### src/rtl/ahb_sram_bridge.sv
// AHB-Lite zero-wait-state slave in front of a single-port word-wide SRAM.
// A one-entry write buffer parks a write data phase that collides with a read address phase.
module ahb_sram_bridge #(
  parameter int AW = 16
) (
  input  logic          HCLK,
  input  logic          HRESET,
  input  logic          HSEL,
  input  logic          HREADY,
  input  logic [1:0]    HTRANS,
  input  logic [2:0]    HSIZE,
  input  logic          HWRITE,
  input  logic [AW+1:0] HADDR,
  input  logic [31:0]   HWDATA,
  output logic          HREADYOUT,
  output logic          HRESP,
  output logic [31:0]   HRDATA,
  input  logic [31:0]   SRAMRDATA,
  output logic [AW-1:0] SRAMADDR,
  output logic [31:0]   SRAMWDATA,
  output logic [3:0]    SRAMWEN,
  output logic          SRAMCS
);

  function automatic logic [3:0] byte_mask(input logic [2:0] size, input logic [1:0] lane);
    if (size == 3'd0)      return 4'b0001 << lane;
    else if (size == 3'd1) return lane[1] ? 4'b1100 : 4'b0011;
    else                   return 4'b1111;
  endfunction

  logic          accept, rd_accept, wr_accept;
  logic          wr_dp, rd_dp;
  logic [AW-1:0] wr_addr, rd_addr;
  logic [3:0]    wr_mask;
  logic          buf_valid;
  logic [AW-1:0] buf_addr;
  logic [3:0]    buf_mask;
  logic [31:0]   buf_data;
  logic          drain;

  assign accept    = HSEL & HREADY & HTRANS[1];
  assign rd_accept = accept & ~HWRITE;
  assign wr_accept = accept & HWRITE;

  assign HREADYOUT = 1'b1;
  assign HRESP     = 1'b0;

  // Port arbitration: read address phase, then direct write data, then buffer drain.
  // Everything is suppressed while in reset so an in-flight write never lands.
  always_comb begin
    // NOTE: every output of this block gets a default first so no latch is inferred.
    SRAMCS    = 1'b0;
    SRAMWEN   = 4'b0000;
    SRAMADDR  = '0;
    SRAMWDATA = '0;
    drain     = 1'b0;
    if (!HRESET) begin
      if (rd_accept) begin
        SRAMCS   = 1'b1;
        SRAMADDR = HADDR[AW+1:2];
      end else if (wr_dp) begin
        SRAMCS    = 1'b1;
        SRAMWEN   = wr_mask;
        SRAMADDR  = wr_addr;
        SRAMWDATA = HWDATA;
      end else if (buf_valid) begin
        SRAMCS    = 1'b1;
        SRAMWEN   = buf_mask;
        SRAMADDR  = buf_addr;
        SRAMWDATA = buf_data;
        drain     = 1'b1;
      end
    end
  end

  // Merge uses buffer state from the start of the cycle, so a concurrent drain is harmless.
  always_comb begin
    HRDATA = '0;
    if (rd_dp) begin
      HRDATA = SRAMRDATA;
      if (buf_valid && (buf_addr == rd_addr)) begin
        for (int b = 0; b < 4; b++) begin
          if (buf_mask[b]) HRDATA[b*8 +: 8] = buf_data[b*8 +: 8];
        end
      end
    end
  end

  always_ff @(posedge HCLK) begin
    // NOTE: state is updated with non-blocking assignments so all registers see pre-edge values.
    if (HRESET) begin
      wr_dp     <= 1'b0;
      rd_dp     <= 1'b0;
      wr_addr   <= '0;
      wr_mask   <= '0;
      rd_addr   <= '0;
      buf_valid <= 1'b0;
      buf_addr  <= '0;
      buf_mask  <= '0;
      buf_data  <= '0;
    end else begin
      wr_dp <= wr_accept;
      rd_dp <= rd_accept;
      if (wr_accept) begin
        wr_addr <= HADDR[AW+1:2];
        wr_mask <= byte_mask(HSIZE, HADDR[1:0]);
      end
      if (rd_accept) rd_addr <= HADDR[AW+1:2];
      if (wr_dp && rd_accept) begin
        buf_valid <= 1'b1;
        buf_addr  <= wr_addr;
        buf_mask  <= wr_mask;
        buf_data  <= HWDATA;
      end else if (drain) begin
        buf_valid <= 1'b0;
      end
    end
  end

endmodule

### config.mk
export PLATFORM = asap7
export DESIGN_NAME = ahb_sram_bridge
export DESIGN_NICKNAME = d
export VERILOG_FILES = /design/src/rtl/ahb_sram_bridge.sv
export SDC_FILE = /design/constraint.sdc
export NUM_CORES = 1
export LEC_CHECK = 0
export BUFFER_PORTS_ARGS = -buffer_cell BUFx3_ASAP7_75t_R
export CAP_MARGIN = 30
export CORE_ASPECT_RATIO = 0.8
export CORE_MARGIN = 2
export CORE_UTILIZATION = 30
export CORNER = WC
export CTS_CLUSTER_DIAMETER = 40
export DETAILED_ROUTE_END_ITERATION = 16
export GPL_TIMING_DRIVEN = 1
export HOLD_SLACK_MARGIN = 5.0
export PLACE_DENSITY = 0.59
export SLEW_MARGIN = 20
export SYNTH_ARGS = -nofsm -noshare
export SYNTH_HDL_FRONTEND = slang
export SYNTH_SLANG_ARGS = --single-unit
### constraint.sdc
# times in ps, capacitances in fF
create_clock -name HCLK -period 360 [get_ports HCLK]
set_clock_uncertainty 20 [all_clocks]
set_input_delay 18 -clock HCLK [delete_from_list [all_inputs] [get_ports HCLK]]
set_output_delay 18 -clock HCLK [all_outputs]
set_load 10 [all_outputs]
==> summary.md, run 1 <==
| Metric | Value |
|---|---|
| Unrepaired setup endpoints after global routing | true |
| CTS tree | done |
| Synthesized instance count | 705 |
| GRT Total Usage | 7.21% |
| CTS sink cnt | 91 |
| FF+latch count, synth | 91 |
| # rows | 56 |
| Worst hold path class | in -> reg |
| Port Buffers | 175 |
| Starting density of the core | 30.6% |
| Failing checks | setup timing |
| Ranking of synthesized cells by area | DFFHQNx1, OA211x2, BUFx2 |
| Async S/R FF share, synth | 0% |
| Fin crit share | 161% |
| Status | complete, but fails checks |
| Worst hold slack | 16.8 ps |
| Sequential area share after synthesis | 30.1% |
| R2R cell count | 5 |
| M2 Use GR | 16.9% |
| Critical path cell sequence | OR2x2 > AO221x1 > OR3x1 > BUFx6f > OA31x2 > OA21x2 > BUFx3 |
| HPWL Detailed | 1920 um |
| Crit-path leading delay family | compound AO/OA/AOI/OAI gates |
| Die footprint | 448 sq um |
| Final setup vio count | 85 |
| Worst-Skew Late Latency | 97 ps |
| WP buf/inv | 2 |
| LEAKAGE | 2160 nW |
| Clock Power Share | 31.6% |
| Sw frac | 26.6% |
| Pre-CTS setup slack | -111 ps |
| Reg-to-Reg Start | wr_dp |
| Placed Area | 103 sq um |
| Unique cell type count in the Yosys netlist | 31 |
| Final Hold Vio Count | 0 |
| Post-synth top area cell | DFFHQNx1 |
| Vias in the first global route | 7,087 |
| Clk slew on worst S/H paths | 44 ps |
| Setup ws final | -220 ps |
| Comb pwr share | 21.1% |
| Grt ovf | 0 |
| Worst Max-Slew Pin Slew | 176 ps |
| Die Span Y | 19.3 um |
| Root Driver | BUFx4 |
| Area Overhead vs Synth | 39.1% |
| Area of the core | 288 sq um |
| Slowest CP cell | DFFHQNx1 |
| Max Fclk | 1730 MHz |
| CP max stage delay | 97 ps |
| CP Launch Type | register |
| Via density | 7.00 |
| Commonest cells post-synth | BUFx2, DFFHQNx1, OA211x2, INVx1, OR3x1 |
| RR Endpoint | buf_addr[3] |
| CP Class | reg -> out |
| Reg2Reg Setup Slack | 10 ps |
| H-tree depth | 3 |
| Worst setup EP type | primary output |
| Required time of the worst setup path | 322 ps |
| 1st-iter DRT viols | 197 |
| Yosys warnings | 1 |
| Finished Layout Cells | 1,095 |
| Top-count cell post-synth | BUFx2 |
| Die Width | 23.2 um |
| Via count | 7,664 |
| WL/cell | 2.49 um |
| Cell Pwr Density | 4170 nW/um^2 |
| I/O pins | 179 |
| Antenna diodes | 0 |
| Largest net degree at the start of global routing | 55 |
| Placed cell count | 917 |
| Minimum clock period | 580 ps |
| Clk buf depth | 2 |
| NetSw | 136 uW |
| Hold path start | HWDATA[7] |
| First-pass GRT wire length | 4030 um |
| Final Util | 42.5% |
| P_int | 372 uW |
| Setup_tns | -13,901 ps |
| Share of layout cells above drive strength 1 | 67.0% |
| Worst-path fanout max | 24 |
| Pwr Total | 511 uW |
| M3 GRT Util | 13.7% |
| Final ANT Viol Nets | 0 |
| Max Cap Viol | 0 |
| Most used routing layer | M2 |
| Final WL | 2730 um |
| Syn nets | 797 |
| Routability cong. | 0.539 |
| Main synth FF type | DFFHQNx1 |
| M4 GRT Util | 2.32% |
| Cell area after synthesis | 88.1 sq um |
| Hold Path End | buf_data[7] |
| Slew Viols, Final | 0 |
| Sequential power share | 47.3% |
| Hold depth | 5 |
| Fill cell count | 1,420 |
| Stages on worst setup path | 7 |
| Nets | 1,070 |
| Crit path DAT | 542 ps |
| Drt pass-1 iters | 4 |
| Total CTS buffers | 9 |
| Remaining DRCs | 0 |
| Max_slew headroom | 45.0% |
| Worst VDD drop | 2.25 mV |
| Top cell type's share of synthesized area | 30.1% |
| Syn_area_per_cell | 0.125 sq um |
| Design area | 123 sq um |
-- state kept, by name (all words and copies together) (netlist names) --
signal     cells
buf_data      32
buf_addr      16
buf_mask       4
wr_mask        4
wr_addr       16
wr_dp          1
rd_dp          1
buf_valid      1
rd_addr       16
-- what timing repair did --
action / in CTS / in global routing
hold buffers: 152 / 0
cloned: 5 / 0
setup endpoints to repair: 85 / 97
pin swaps: 47 / 5
resized for setup: 182 / 15
setup buffers: 6 / 3
endpoints found under the hold margin: 71 / 0
-- cell usage in the layout (no fill, tap or decap), types with 36 or more instances in the layout --
cell      synthesis  routed
BUFx6f            2      99
OA211x2          84      84
OR3x1            38      38
INVx1            83      79
BUFx3            13     109
AO22x2            0      36
NAND2x1          37      37
BUFx2           132     194
DFFHQNx1         91      90
-- routing by layer --
metal / up-vias / wire length (um) / part of all wire [%]
M1: 2983 / - / -
M2: 4100 / 1120 / 41
M6: 0 / 0 / 0
M3: 460 / 1230 / 45
M5: 0 / 151 / 5.5
M7: - / 0 / 0
M4: 121 / 227 / 8.3
-- cells by family after synthesis --
kind of cell           after synthesis  share of synthesized area, %
buffers and inverters              235                          17.9
AND/OR/NAND/NOR                    130                          13.8
other                                2                        0.0993
AO/OA/AOI/OAI                      229                          34.7
flip-flops                          91                          30.1
XOR/XNOR                            18                          3.34
-- power groups by stage --
stage / clock network [mW] / logic (mW) / registers, mW
floorplan: 0 / 0.0601 / 0.252
global placement: 0 / 0.0841 / 0.252
detailed placement: 0 / 0.0842 / 0.252
CTS: 0.164 / 0.108 / 0.242
global route: 0.172 / 0.112 / 0.242
finish: 0.161 / 0.108 / 0.242
-- cell type report --
cell class                      count  area, sq um  area share (%)
Inverter                           84         3.79            3.09
Sequential cell                    91         26.6            21.7
Multi-Input combinational cell    377         46.3            37.8
Clock buffer                       13         1.75            1.43
Tap cell                          112         3.27            2.66
Timing Repair Buffer              413         40.3            32.9
Clock inverter                      3        0.496           0.404
Tie cell                            2       0.0875          0.0714
-- tightest hold or removal path: cells and delay by family --
| kind | cells | cell delay, ps |
|---|---|---|
| buffers and inverters | 3 | 64 |
| and+or+nand+nor | 1 | 19 |
| AOI/OAI and AO/OA | 1 | 32 |
-- how the worst max path moves through the flow --
stage | start | endpoint | slack [ps]
global route | rd_addr[10] | HRDATA[3] | -240
detailed placement | buf_addr[4] | HRDATA[0] | -111
finish | rd_addr[10] | HRDATA[3] | -220
global placement | buf_addr[4] | HRDATA[0] | -111
floorplan | rd_addr[2] | HRDATA[10] | -75
CTS | rd_addr[10] | HRDATA[4] | -222
Power figures use the tool's default switching activity.
==> run 2: changes to the inputs <==
RECOVER_POWER = 50   (was default)
==> run 2 against run 1 <==
  * Wire length grew 0.18%
  * Fmax barely moved
  * Via count shrank 0.29%
  * Total power about the same
  * Sequential power barely moved
  * Worst hold slack lost 0.45 ps
  * Critical path depth is the same
  * The flow still finishes with violations (setup timing)
  * Register-to-register slack hardly changed
  * Largest power group unchanged
  * Core utilization hardly changed
==> summary.md, run 2 (synthesis results as in run 1) <==
| Metric | Value |
|---|---|
| Max reg flops | 32 |
| Nets | 1,070 |
| Status | complete, but fails checks |
| Via count | 7,642 |
| Final WL | 2740 um |
| Final Hold Vio Count | 0 |
| Largest net degree at the start of global routing | 55 |
| Max Fclk | 1730 MHz |
| Top reg by flops | buf_data |
| Unrepaired setup endpoints after global routing | true |
| WL/cell | 2.50 um |
| Share of layout cells above drive strength 1 | 66.9% |
| 1st-iter DRT viols | 210 |
| Cell Pwr Density | 4170 nW/um^2 |
| Worst Max-Slew Pin Slew | 178 ps |
| Required time of the worst setup path | 322 ps |
| Starting density of the core | 30.6% |
| HPWL Detailed | 1920 um |
| Slew Viols, Final | 0 |
| Max_slew headroom | 44.4% |
| Worst setup EP type | primary output |
| Minimum clock period | 580 ps |
| CP max stage delay | 97 ps |
| Slowest CP cell | DFFHQNx1 |
| Vias in the first global route | 7,087 |
| CTS tree | done |
| Commonest non-fill, non-tap cell in the layout | BUFx2 |
| Clk slew on worst S/H paths | 46 ps |
| Grt ovf | 0 |
| Fill cell count | 1,425 |
| Die Width | 23.2 um |
| CTS sink cnt | 91 |
| WP buf/inv | 2 |
| WL M4 | 226 um |
| H-tree depth | 3 |
| Final ANT Viol Nets | 0 |
| Area of the core | 288 sq um |
| R2R cell count | 5 |
| Setup_tns | -13,897 ps |
| Die Span Y | 19.3 um |
| Antenna diodes | 0 |
| Critical path cell sequence | OR2x2 > AO221x1 > OR3x1 > BUFx6f > OA31x2 > OA21x2 > BUFx3 |
| Pre-CTS setup slack | -111 ps |
| Area Overhead vs Synth | 39.0% |
| Pwr Total | 511 uW |
| Remaining DRCs | 0 |
| Placed cell count | 917 |
| Stages on worst setup path | 7 |
| # rows | 56 |
| Top sig layer | M5 |
| Worst hold path class | in -> reg |
| Fin crit share | 161% |
| Failing checks | setup timing |
| CP Class | reg -> out |
| Total CTS buffers | 9 |
| Max Cap Viol | 0 |
| Worst VDD drop | 2.25 mV |
| Finished Layout Cells | 1,095 |
| Routability cong. | 0.539 |
| Placed Area | 103 sq um |
| Final Util | 42.5% |
| Hold depth | 5 |
| Commonest non-fill, non-tap cells in the layout | BUFx2, BUFx3, BUFx6f, DFFHQNx1, OA211x2 |
| Final setup vio count | 86 |
| Crit-path leading delay family | compound AO/OA/AOI/OAI gates |
| Worst hold slack | 16.3 ps |
| Port Buffers | 175 |
| GRT Total Usage | 7.21% |
| Worst-Skew Late Latency | 97 ps |
| Clk buf depth | 2 |
| Worst-path fanout max | 24 |
| I/O pins | 179 |
| WL M3 | 1240 um |
| Root Driver | BUFx4 |
| CP Launch Type | register |
| Via density | 6.98 |
| DRT M2 WL | 1120 um |
| Setup ws final | -220 ps |
| Crit path DAT | 542 ps |
| Design area | 122 sq um |
| Drt pass-1 iters | 4 |
| LEAKAGE | 2160 nW |
| First-pass GRT wire length | 4030 um |
| Die footprint | 448 sq um |
==> run 2: cell types whose count changed in the layout (fill, tap and decap cells not counted) <==
cell,change
BUFx3,-3
BUFx5,-1
AND3x1,+1
BUFx2,+4
AND3x2,-1
==> run 2: path summary, 6_finish.rpt <==
path,start,slack [ps],endpoint
setup / recovery,rd_addr[10],-220,HRDATA[3]
hold / removal,HWDATA[27],16,buf_data[27]
setup reg to reg,wr_dp,11,buf_addr[7]
hold reg to reg,buf_data[28],97,buf_data[28]
==> run 2: area by class of cell <==
class                      count  area [sq um]  share of cell area, %
clock buffer                  13          1.75                   1.43
clock inverter                 3         0.496                  0.405
inverter                      84          3.79                   3.10
multi-input combinational    377          46.3                   37.8
sequential                    91          26.6                   21.7
tap                          112          3.27                   2.67
tie                            2        0.0875                 0.0714
timing repair buffer         413          40.3                   32.9
==> run 2: where the power goes <==
group          switching (mW)  total, mW  internal [mW]
combinational          0.0484      0.107         0.0570
sequential            0.00267      0.242          0.239
clock                  0.0856      0.162         0.0763
==> run 2: worst reg2reg max path, stage delays in order, from the launching register on <==
cell      delay [ps]
DFFHQNx2         114
INVx2             21
AND3x1            55
BUFx5             60
NAND2x1           17
OA211x2           56
==> run 2: layer usage <==
layer	up-vias	GRT usage, %
M3	445	13.7
M6	0	0
M7	-	0
M2	4093	16.9
M4	121	2.32
M5	0	2.32
M1	2983	-
==> run 2: timing repair <==
| action | CTS | global route |
|---|---|---|
| gates cloned | 5 | 0 |
| endpoints found under the setup margin | 85 | 97 |
| setup buffers | 6 | 3 |
| hold buffers | 152 | 0 |
| hold endpoints to repair | 71 | 0 |
| gates resized for setup | 182 | 15 |
| pin swaps | 47 | 5 |
